--- src/rtl/digit_scan_pkg.sv ---
// Shared types and default constants for the multiplexed digit scanner.
// Macro DIGIT_SCAN_DEADTIME_EN adds the all-off GUARD state between digits.
package digit_scan_pkg;

  localparam int unsigned DefNDigits  = 4;
  localparam int unsigned DefDiv      = 50000;
  localparam int unsigned DefGuardCyc = 2;

`ifdef DIGIT_SCAN_DEADTIME_EN
  typedef enum logic [1:0] {
    StIdle  = 2'd0,
    StDrive = 2'd1,
    StGuard = 2'd2
  } scan_state_e;
`else
  typedef enum logic [1:0] {
    StIdle  = 2'd0,
    StDrive = 2'd1
  } scan_state_e;
`endif

endpackage

--- src/rtl/onehot_n_dec.sv ---
// Index to active-low one-hot decoder; all-ones when disabled or index out of range.
module onehot_n_dec #(
  parameter int unsigned N = 4,
  parameter int unsigned W = (N > 1) ? $clog2(N) : 1
) (
  input  logic [W-1:0] i_idx,
  input  logic         i_en,
  output logic [N-1:0] o_an_n
);

  always_comb begin
    o_an_n = '1;
    if (i_en && (32'(i_idx) < N)) begin
      o_an_n[i_idx] = 1'b0;
    end
  end

endmodule

--- src/rtl/digit_scan_ctrl.sv ---
// Time-multiplexed digit scanner with registered active-low anode outputs.
// Define DIGIT_SCAN_DEADTIME_EN to insert GUARD_CYC all-off cycles between digits.
module digit_scan_ctrl
  import digit_scan_pkg::*;
#(
  parameter int unsigned N_DIGITS  = DefNDigits,
  parameter int unsigned DIV       = DefDiv,
  parameter int unsigned GUARD_CYC = DefGuardCyc,
  localparam int unsigned SEL_W    = $clog2(N_DIGITS)
) (
  input  logic                clk,
  input  logic                rst,
  input  logic                en,
  input  logic [N_DIGITS-1:0] blank_mask,
  output logic [N_DIGITS-1:0] an,
  output logic [SEL_W-1:0]    sel,
  output logic                frame_start
);

  localparam int unsigned PRESC_W = $clog2(DIV);
  localparam logic [PRESC_W-1:0] PrescLast = PRESC_W'(DIV - 1);
  localparam logic [SEL_W-1:0] IdxLast = SEL_W'(N_DIGITS - 1);

  if (N_DIGITS < 2 || N_DIGITS > 16 || DIV < 2 || GUARD_CYC < 1) begin : g_param_check
    $error("digit_scan_ctrl: illegal parameter value");
  end

  scan_state_e         r_state, w_state_d;
  logic [SEL_W-1:0]    r_idx, w_idx_d, w_idx_next;
  logic [PRESC_W-1:0]  r_presc, w_presc_d;
  logic                w_frame_d;
  logic                w_drive_on;
  logic [N_DIGITS-1:0] w_an_d;
  logic [N_DIGITS-1:0] r_an;
  logic [SEL_W-1:0]    r_sel;
  logic                r_frame;

`ifdef DIGIT_SCAN_DEADTIME_EN
  localparam int unsigned GUARD_W = (GUARD_CYC > 1) ? $clog2(GUARD_CYC) : 1;
  localparam logic [GUARD_W-1:0] GuardLast = GUARD_W'(GUARD_CYC - 1);
  logic [GUARD_W-1:0] r_gcnt, w_gcnt_d;
`endif

  assign w_idx_next = (r_idx == IdxLast) ? '0 : r_idx + 1'b1;

  always_comb begin
    w_state_d = r_state;
    w_idx_d   = r_idx;
    w_presc_d = r_presc;
    w_frame_d = 1'b0;
`ifdef DIGIT_SCAN_DEADTIME_EN
    w_gcnt_d  = r_gcnt;
`endif
    if (!en) begin
      w_state_d = StIdle;
      w_idx_d   = '0;
      w_presc_d = '0;
`ifdef DIGIT_SCAN_DEADTIME_EN
      w_gcnt_d  = '0;
`endif
    end else begin
      case (r_state)
        StIdle: begin
          w_state_d = StDrive;
          w_idx_d   = '0;
          w_presc_d = '0;
          w_frame_d = 1'b1;
        end
        StDrive: begin
          if (r_presc == PrescLast) begin
            w_presc_d = '0;
`ifdef DIGIT_SCAN_DEADTIME_EN
            w_state_d = StGuard;
            w_gcnt_d  = '0;
`else
            w_idx_d   = w_idx_next;
            w_frame_d = (w_idx_next == '0);
`endif
          end else begin
            w_presc_d = r_presc + 1'b1;
          end
        end
`ifdef DIGIT_SCAN_DEADTIME_EN
        StGuard: begin
          if (r_gcnt == GuardLast) begin
            w_gcnt_d  = '0;
            w_state_d = StDrive;
            w_idx_d   = w_idx_next;
            w_frame_d = (w_idx_next == '0);
          end else begin
            w_gcnt_d  = r_gcnt + 1'b1;
          end
        end
`endif
        default: begin
          w_state_d = StIdle;
          w_idx_d   = '0;
          w_presc_d = '0;
        end
      endcase
    end
  end

  // Outputs are decoded from next-state so an, sel and frame_start land in the same cycle.
  assign w_drive_on = (w_state_d == StDrive) && !blank_mask[w_idx_d];

  onehot_n_dec #(
    .N(N_DIGITS),
    .W(SEL_W)
  ) u_dec (
    .i_idx (w_idx_d),
    .i_en  (w_drive_on),
    .o_an_n(w_an_d)
  );

  always_ff @(posedge clk) begin
    if (rst) begin
      r_state <= StIdle;
      r_idx   <= '0;
      r_presc <= '0;
      r_an    <= '1;
      r_sel   <= '0;
      r_frame <= 1'b0;
    end else begin
      r_state <= w_state_d;
      r_idx   <= w_idx_d;
      r_presc <= w_presc_d;
      r_an    <= w_an_d;
      r_sel   <= w_idx_d;
      r_frame <= w_frame_d;
    end
  end

`ifdef DIGIT_SCAN_DEADTIME_EN
  always_ff @(posedge clk) begin
    if (rst) begin
      r_gcnt <= '0;
    end else begin
      r_gcnt <= w_gcnt_d;
    end
  end
`endif

  assign an          = r_an;
  assign sel         = r_sel;
  assign frame_start = r_frame;

endmodule

--- config.mk ---
export PLATFORM = ihp-sg13g2
export DESIGN_NAME = digit_scan_ctrl
export DESIGN_NICKNAME = d
export VERILOG_FILES = /design/src/rtl/digit_scan_pkg.sv /design/src/rtl/onehot_n_dec.sv /design/src/rtl/digit_scan_ctrl.sv
export SDC_FILE = /design/constraint.sdc
export NUM_CORES = 1
export LEC_CHECK = 0
export ABC_AREA = 1
export ABC_CLOCK_PERIOD_IN_PS = 2300
export BUFFER_PORTS_ARGS = -buffer_cell sg13g2_buf_2
export CAP_MARGIN = 20
export CORE_AREA = 22 22 85 88
export CTS_BUF_LIST = sg13g2_buf_8 sg13g2_buf_16
export CTS_CLUSTER_SIZE = 7
export DETAILED_ROUTE_END_ITERATION = 12
export DIE_AREA = 0 0 107 110
export HOLD_SLACK_MARGIN = 0.02
export PLACE_DENSITY = 0.75
export SLEW_MARGIN = 20
export SYNTH_ARGS = -nofsm -noshare
export SYNTH_HDL_FRONTEND = slang
export SYNTH_SLANG_ARGS = --single-unit
--- constraint.sdc ---
create_clock -name clk -period 2.3 [get_ports clk]
set_input_delay 0.345 -clock clk [delete_from_list [all_inputs] [get_ports clk]]
set_output_delay 0.345 -clock clk [all_outputs]
set_load 0.01 [all_outputs]
==> impl_metrics.json, run 1 <==
{
  "max_freq_mhz": 709,
  "crit_family": "simple AND/OR/NAND/NOR gates",
  "cts_htree_levels": 2,
  "n_antenna_cell": 0,
  "antenna_found_initial": 0,
  "insertion_delay_ps": 140,
  "drt_wl_total_microns": 3170,
  "tap_cells": 0,
  "placed_area_sq_um": 2420,
  "grt_start_max_net_pins": 9,
  "ios": 14,
  "hold_depth": 1,
  "cts_tree": "built",
  "critPathMaxStageDelay_ps": 210,
  "die_w_microns": 107,
  "synth_top_area_share_pct": 55.1,
  "grt_pass1_wl_microns": 5250,
  "postRouteAntennaNets": 0,
  "hp-class": "reg2reg",
  "cpMostUsedCell": "nor3_2",
  "crit_path_end_kind": "flop",
  "seq_area_frac_synth_pct": 55.1,
  "outcome": "finished, final reports clean",
  "remaining_drc_errors": 0,
  "wl_metal2_microns": 1830,
  "cp_slowest_cell": "dfrbpq_1",
  "avgViaCountPerCell": 5.11,
  "cts_root_buf": "buf_8",
  "clock_path_buffers": 2,
  "synth_area_leaders": "dfrbpq_1 55%, nor2_1 8.9%, nor3_1 6.0%, inv_1 5.9%, nand3_1 5.5%",
  "highest_layer": "Metal4",
  "critPathArrivalTime_ps": 1440,
  "dp_hpwl_microns": 2610,
  "min_from": "r_state[0]",
  "r2r_start": "r_presc[0]",
  "row_count": 17,
  "whs_ps": 279,
  "core_sq_um": 4040,
  "dr.pass1.iters": 4,
  "rsz0062_at_grt": "false",
  "wl_metal3_microns": 1260,
  "cts_setup_buffers": 0,
  "num-nets-final": 188,
  "metal4_length_microns": 80,
  "maxSlewViolCount": 0,
  "cts_resized": 0,
  "ff2ff_setup_slack_ps": 890,
  "final_cell_mix": "26 x nor2_1, 24 x dfrbpq_1, 24 x tiehi",
  "peakVddDrop_mv": 1.45,
  "synth_cells": 138,
  "worstRegToRegCells": 9,
  "slew-limit-headroom_pct": 93.1,
  "finClkSkew_ps": 2.47,
  "port_buffers": 13,
  "grt_use_total_pct": 4.18,
  "post-route-period-util_pct": 61.3,
  "die-area_sq_um": 11800,
  "worst_pin_slew_ps": 172,
  "synth_cell_types": 20,
  "grt_pass1_vias": 934,
  "drv_fanout": 0,
  "area_delta_synth_final_pct": 18.9,
  "power_density_nw_per_um2": 327,
  "clk_pin_slew_ps": 30,
  "crit_required_ps": 2330,
  "drive_above_1_share_pct": 15.6,
  "die_h_microns": 110,
  "setup_viol": 0,
  "min_to": "frame_start",
  "ys.warnings.count": 1,
  "ctsHoldBuffers": 0,
  "postSynthAreaPerCell_sq_um": 15.4,
  "hold_viol": 0,
  "start_util_pct": 52.8,
  "start_kind": "flop",
  "rr_endpoint": "r_presc[15]",
  "cts_made_buffers": 5,
  "cts.sink_count": 24,
  "synth_top_cell_by_area": "dfrbpq_1",
  "path_class": "reg2reg",
  "wire_per_inst_microns": 17.7,
  "syn-cell-area_sq_um": 2130,
  "leakage_nw": 101,
  "cp_max_fo": 4,
  "drt_iter0_markers": 53,
  "min_period_ps": 1410,
  "maxCapViolCount": 0,
  "overflow": 0,
  "final_cell_area_sq_um": 2530,
  "ys_ff_latch": 24,
  "final_common_cell": "nor2_1",
  "finalSetupTns_ps": 0,
  "critPathBufInv": 0,
  "crit_chain": "nand2_2 > nor3_2 > nand4_1 > nor3_2 > nand3_1 > nor3_2 > nand3_1 > nand2_1 > nor2_1",
  "num_vias": 914,
  "place_congestion": 0.455
}
-- how the worst max path moves through the flow --
stage / from / endpoint / slack (ps) / cells after the start
floorplan: r_presc[0] / r_presc[15] / 1120 / 9
global placement: r_presc[0] / r_presc[15] / 970 / 9
detailed placement: r_presc[0] / r_presc[15] / 920 / 9
CTS: r_presc[0] / r_presc[15] / 900 / 9
global route: r_presc[0] / r_presc[14] / 730 / 9
finish: r_presc[0] / r_presc[15] / 890 / 9
-- worst reg2reg max path, delay by kind of cell (launching register included) --
| kind | cells | stage delay (ps) |
|---|---|---|
| AND/OR/NAND/NOR | 9 | 1090 |
| flip-flops | 1 | 210 |
-- report_power, final --
| group | internal (mW) | total [mW] | switching [mW] |
|---|---|---|---|
| registers | 0.559 | 0.560 | 0.000773 |
| logic | 0.00532 | 0.0156 | 0.0103 |
| clock network | 0.160 | 0.253 | 0.0925 |
-- synth_stat cells --
cell type / count
a21oi_1: 3
and3_1: 1
nand2_1: 9
nand2b_1: 2
dfrbpq_1: 24
nand2_2: 1
nor4_1: 1
nand4_1: 8
inv_1: 23
nand3b_1: 1
inv_2: 1
buf_1: 1
nor3_2: 5
nor3_1: 14
tiehi: 1
nor2_1: 26
nor2b_1: 1
nand3_1: 13
a21oi_2: 1
nor2b_2: 2
-- cell type report --
type	count	area [sq um]
Inverter	24	132
Multi-Input combinational cell	88	809
Fill cell	225	1510
Tie cell	24	174
Sequential cell	24	1180
Timing Repair Buffer	14	125
Clock buffer	5	118
-- registers in the layout (all words and copies together) (netlist names) --
name	count
r_state	1
r_presc	16
an	4
sel	2
frame_start	1
-- per-layer routing --
layer	up-vias	track usage, %
Metal1	535	-
Metal4	0	0
Metal3	16	6.21
Metal5	-	0
Metal2	363	11.0
-- cell families after synthesis --
kind of cell,Yosys count,synth area share (%)
buf+inv,25,6.55
flops,24,55.1
compound gates,4,1.96
simple gates,84,36.0
other cells,1,0.340
-- stage by stage --
step / setup slack (ps) / utilization [%] / instances / power [mW]
6_report: 890 / 62.7 / 179 / 0.828
5_1_grt: 731 / 62.7 / 179 / 0.851
4_1_cts: 902 / 62.7 / 179 / 0.833
3_5_place_dp: 919 / 59.8 / 174 / 0.579
3_3_place_gp: 972 / 59.8 / 174 / 0.579
2_1_floorplan: 1120 / - / 161 / 0.573
Note: power is estimated with default switching activity, not from simulation.
==> run 2: changes to the inputs <==
--- a/config.mk
+++ b/config.mk
@@ -6,7 +6,7 @@
 export NUM_CORES = 1
 export LEC_CHECK = 0
 export ABC_AREA = 1
-export ABC_CLOCK_PERIOD_IN_PS = 2300
+export ABC_CLOCK_PERIOD_IN_PS = 1400
 export BUFFER_PORTS_ARGS = -buffer_cell sg13g2_buf_2
 export CAP_MARGIN = 20
 export CORE_AREA = 22 22 85 88
==> constraint.sdc (replaced) <==
create_clock -name clk -period 1.4 [get_ports clk]
set_input_delay 0.21 -clock clk [delete_from_list [all_inputs] [get_ports clk]]
set_output_delay 0.21 -clock clk [all_outputs]
set_load 0.01 [all_outputs]
==> run 2 against run 1 <==
Core utilization up 3.5 points. First-iteration DRC count up 57%. Flip-flop and latch count unchanged. Sequential power up 64%. Combinational power up 71%. Sequential share of layout area down 2.3 points. Design area up 5.7%. Power up 64%. Non-clock buffer count up 17. Via count up 10%.
==> impl_metrics.json, run 2 (synthesized netlist as in run 1, its figures left out) <==
{
  "cts_htree_levels": 2,
  "antenna_found_initial": 0,
  "crit_chain": "nand2_2 > nor3_2 > nand4_1 > nor3_2 > nand3_1 > nor3_2 > nand3_1 > nand2_1 > nor2_1",
  "p_seq_share_pct": 67.7,
  "power_density_nw_per_um2": 507,
  "post-route-period-util_pct": 98.3,
  "drv_fanout": 0,
  "remaining_drc_errors": 0,
  "grt_use_total_pct": 3.95,
  "whs_ps": 215,
  "start_util_pct": 52.8,
  "outcome": "finished, final reports clean",
  "ff2ff_setup_slack_ps": 20,
  "crit_path_end_kind": "flop",
  "die_w_microns": 107,
  "ios": 14,
  "grt_start_max_net_pins": 9,
  "start_kind": "flop",
  "critPathBufInv": 0,
  "die-area_sq_um": 11800,
  "row_count": 17,
  "cp.depth": 9,
  "clk_pin_slew_ps": 30,
  "cpMostUsedCell": "nor3_2",
  "peakVddDrop_mv": 3.89,
  "port_buffers": 13,
  "n_antenna_cell": 0,
  "worst_pin_slew_ps": 173,
  "setup_viol": 0,
  "placed_cells": 175,
  "dp_hpwl_microns": 2540,
  "num_vias": 1005,
  "p_int_mw": 1.19,
  "swShare_pct": 12.3,
  "finalSetupTns_ps": 0,
  "insertion_delay_ps": 140,
  "min_period_ps": 1380,
  "hold_viol": 0,
  "area_delta_synth_final_pct": 25.6,
  "switching_power_uw": 167,
  "worstRegToRegCells": 9,
  "drt_iter0_markers": 83,
  "pwr-share-comb_pct": 2.0,
  "final_common_cell": "nor2_1",
  "maxSlewViolCount": 0,
  "core_sq_um": 4040,
  "die_h_microns": 110,
  "postLayoutCoreUtil_pct": 66.3,
  "leakage_nw": 91.8,
  "hp-class": "in2reg",
  "largest_reg_flops": 16,
  "fin_cells": 196,
  "finClkSkew_ps": 0.928,
  "wire_per_inst_microns": 17.2,
  "power_mw": 1.36,
  "cp_max_fo": 4,
  "critPathArrivalTime_ps": 1400,
  "postRouteAntennaNets": 0,
  "slew-limit-headroom_pct": 93.1,
  "maxCapViolCount": 0,
  "drive_above_1_share_pct": 17.9,
  "rsz0062_at_grt": "true",
  "avgViaCountPerCell": 5.13,
  "cts.sink_count": 24,
  "path_class": "reg2reg",
  "crit_family": "simple AND/OR/NAND/NOR gates",
  "dr.pass1.iters": 4,
  "num-nets-final": 205,
  "cts_tree": "built",
  "overflow": 0,
  "critPathMaxStageDelay_ps": 200,
  "grt_pass1_vias": 981,
  "clock_path_buffers": 2,
  "crit_required_ps": 1420,
  "cp-startpoint": "r_presc[0]",
  "crit_end": "r_presc[14]",
  "ctsHoldBuffers": 0,
  "largest-register": "r_presc",
  "cts_made_buffers": 5,
  "tap_cells": 0,
  "drt_wl_total_microns": 3370,
  "max_freq_mhz": 727,
  "rr_endpoint": "r_presc[14]",
  "final_cell_mix": "25 x nor2_1, 24 x tiehi, 23 x inv_1",
  "clock_power_share_pct": 30.3,
  "place_congestion": 0.455,
  "grt_pass1_wl_microns": 5180,
  "cts_root_buf": "buf_8",
  "r2r_start": "r_presc[0]",
  "cp_slowest_cell": "dfrbpq_2"
}
==> run 2: cell count changes in the layout (fill, tap and decap cells not counted), sizes merged <==
cell  change
buf      +17
==> run 2: layout make-up <==
class,instances,area [sq um]
tie cells,24,174
inverters,24,132
clock buffers,5,118
multi-input cells,88,820
flip-flops and latches,24,1180
repair buffers,31,252
fillers,229,1360
==> run 2: power by group through the flow <==
stage	clock (mW)	combinational [mW]	sequential (mW)
3_5_place_dp	0	0.0250	0.927
3_3_place_gp	0	0.0246	0.927
6_report	0.412	0.0267	0.920
5_1_grt	0.448	0.0306	0.920
2_1_floorplan	0	0.0140	0.927
4_1_cts	0.425	0.0250	0.919
==> run 2: how the worst min path moves through the flow <==
stage,start,cells past startpoint,end
final,rst,2,sel[1]
after global routing,rst,2,sel[1]
after CTS,rst,2,sel[1]
after detailed placement,r_state[0],1,frame_start
after global placement,r_state[0],1,frame_start
after floorplan,r_state[0],1,frame_start
==> run 2: routing by layer <==
layer   share of wire (%)  wire length [microns]  up-vias  track usage (%)
Metal4                2.2                     75        0                0
Metal3                 40                   1360       17             6.21
Metal5                  0                      0        -                0
Metal2                 57                   1930      425             10.0
Metal1                  -                      -      563                -
==> run 2: worst reg2reg max path: cells and delay by family, from the launching register on <==
kind	cells	stage delay, ps
flops	1	200
simple gates	9	1080
==> run 2: per-stage QoR <==
stage / setup WS (ps) / area, sq um
floorplan: 224 / 2300
global placement: 128 / 2430
detailed placement: 51.0 / 2430
CTS: 44.1 / 2540
global route: -95.0 / 2680
finish: 23.7 / 2680
==> run 2: repair_timing <==
action	4_1_cts	5_1_grt
gates resized for setup	0	5
setup endpoints to repair	0	8
setup buffers	0	16
==> run 3: changes to the inputs <==
--- a/config.mk
+++ b/config.mk
@@ -15,7 +15,8 @@
 export DETAILED_ROUTE_END_ITERATION = 12
 export DIE_AREA = 0 0 107 110
 export HOLD_SLACK_MARGIN = 0.02
-export PLACE_DENSITY = 0.75
+export MAX_ROUTING_LAYER = Metal4
+export PLACE_DENSITY = 0.88
 export SLEW_MARGIN = 20
 export SYNTH_ARGS = -nofsm -noshare
 export SYNTH_HDL_FRONTEND = slang
==> run 3 against run 2 <==
The run now ends with negative setup slack unresolved. Clock power rose by 1%. Critical path depth fell by 1. Setup slack worse by 47 ps. Cell count down 4.6%. Fmax decreased by 3.3%. Power rose by 0.33%. Die area stayed put.
==> impl_metrics.json, run 3 (synthesized netlist as in run 1, its figures left out) <==
{
  "slew-limit-headroom_pct": 92.1,
  "n_antenna_cell": 0,
  "outcome": "finished with violations",
  "clock_power_share_pct": 30.5,
  "crit_required_ps": 1420,
  "cp_slowest_cell": "dfrbpq_2",
  "cts_htree_levels": 2,
  "postRouteAntennaNets": 0,
  "path_class": "reg2reg",
  "final_cell_mix": "24 x tiehi, 22 x inv_1, 22 x nor2_1",
  "drt_iter0_markers": 192,
  "clk_pin_slew_ps": 30,
  "tap_cells": 0,
  "grt_use_total_pct": 6.05,
  "remaining_drc_errors": 0,
  "p_seq_share_pct": 67.5,
  "violations": "negative setup slack",
  "min_period_ps": 1420,
  "avgViaCountPerCell": 5.51,
  "critPathArrivalTime_ps": 1440,
  "dpl_worst_slack_ps": 14.8,
  "fin_cells": 187,
  "area_delta_synth_final_pct": 23.6,
  "crit_chain": "nand3_1 > nor3_2 > nand4_1 > nor3_2 > nand4_1 > nor2_1 > nor2_1 > nor2_2",
  "multi_input_area_sq_um": 842,
  "cts_made_buffers": 5,
  "swShare_pct": 12.6,
  "ctsHoldBuffers": 0,
  "n_fill_cell": 203,
  "grt_pass1_vias": 954,
  "die-area_sq_um": 11800,
  "port_buffers": 13,
  "post-route-period-util_pct": 102,
  "power_density_nw_per_um2": 517,
  "antenna_found_initial": 0,
  "critPathMaxStageDelay_ps": 200,
  "hp-class": "in2reg",
  "grt_use_metal4_pct": 0,
  "crit_path_end_kind": "flop",
  "wire_per_inst_microns": 19.2,
  "whs_ps": 209,
  "power_mw": 1.36,
  "pwr-share-comb_pct": 2.0,
  "grt-busiest-layer": "Metal2",
  "placed_cells": 174,
  "die_h_microns": 110,
  "ff2ff_setup_slack_ps": -20,
  "start_kind": "flop",
  "start_util_pct": 52.8,
  "die_w_microns": 107,
  "cts_root_buf": "buf_8",
  "drv_fanout": 0,
  "dp_hpwl_microns": 2710,
  "p_int_mw": 1.19,
  "finClkSkew_ps": 3.19,
  "num-nets-final": 196,
  "postLayoutCoreUtil_pct": 65.2,
  "finalSetupTns_ps": -23.4,
  "grt_start_max_net_pins": 9,
  "maxCapViolCount": 0,
  "setup_slack_ps": -23.4,
  "dr.pass1.iters": 4,
  "overflow": 0,
  "cp_max_fo": 4,
  "placed_area_sq_um": 2420,
  "use_metal2_pct": 12.3,
  "maxSlewViolCount": 0,
  "insertion_delay_ps": 140,
  "drt_wl_total_microns": 3600,
  "ios": 14,
  "drive_above_1_share_pct": 21.4,
  "clock_path_buffers": 2,
  "final_common_cell": "tiehi",
  "worst_pin_slew_ps": 198,
  "largest-register": "r_presc",
  "row_count": 17,
  "rsz0062_at_grt": "true",
  "final_cell_area_sq_um": 2630,
  "hold_viol": 0,
  "cts.sink_count": 24,
  "max_freq_mhz": 703,
  "use_metal3_pct": 5.86,
  "place_congestion": 0.553,
  "cts_tree": "built",
  "grt_pass1_wl_microns": 5460,
  "largest_reg_flops": 16,
  "core_sq_um": 4040,
  "leakage_nw": 99.1,
  "regArea_sq_um": 1180,
  "num_vias": 1030,
  "setup_viol": 1,
  "peakVddDrop_mv": 4.67,
  "switching_power_uw": 172
}
[run 3: changes by cell type in the layout (fill, tap and decap cells not counted)]
cell / change
buf_2: -1
nor3_1: -1
inv_1: -1
nand2_2: +1
nor2_1: -3
nand2_1: -1
nor3_2: +1
buf_1: -8
nor2_2: +3
inv_2: +1
[run 3: routing by layer]
layer,wire length (microns),vias to the layer above
Metal1,-,545
Metal5,0,-
Metal4,196,0
Metal3,1260,43
Metal2,2140,442
[run 3: area by class of cell]
cell class / count / share of cell area (%)
Tie cell: 24 / 6.61
Sequential cell: 24 / 44.8
Multi-Input combinational cell: 88 / 32.0
Inverter: 24 / 5.10
Timing Repair Buffer: 22 / 7.02
Clock buffer: 5 / 4.48
[run 3: path summary, 6_finish.rpt]
path	from	to	cells past startpoint
worst min-delay path	rst	sel[1]	2
worst max register to register	r_presc[0]	r_presc[14]	8
worst max-delay path	r_presc[0]	r_presc[14]	8
worst min register to register	r_state[0]	frame_start	1
[run 3: power by group through the flow]
stage	combinational (mW)	sequential (mW)	clock [mW]
final	0.0269	0.920	0.416
after global placement	0.0243	0.927	0
after CTS	0.0251	0.919	0.426
after global routing	0.0309	0.919	0.454
after floorplan	0.0140	0.927	0
after detailed placement	0.0248	0.927	0
[run 3: worst max-delay path: cells and delay by family, from the launching register on]
kind / cells / cell delay (ps)
DFF: 1 / 200
and+or+nand+nor: 8 / 1090
[run 3: timing repair]
| item | in CTS | in global routing |
|---|---|---|
| endpoints found under the setup margin | 0 | 8 |
| setup buffers | 0 | 8 |
| resized for setup | 0 | 11 |
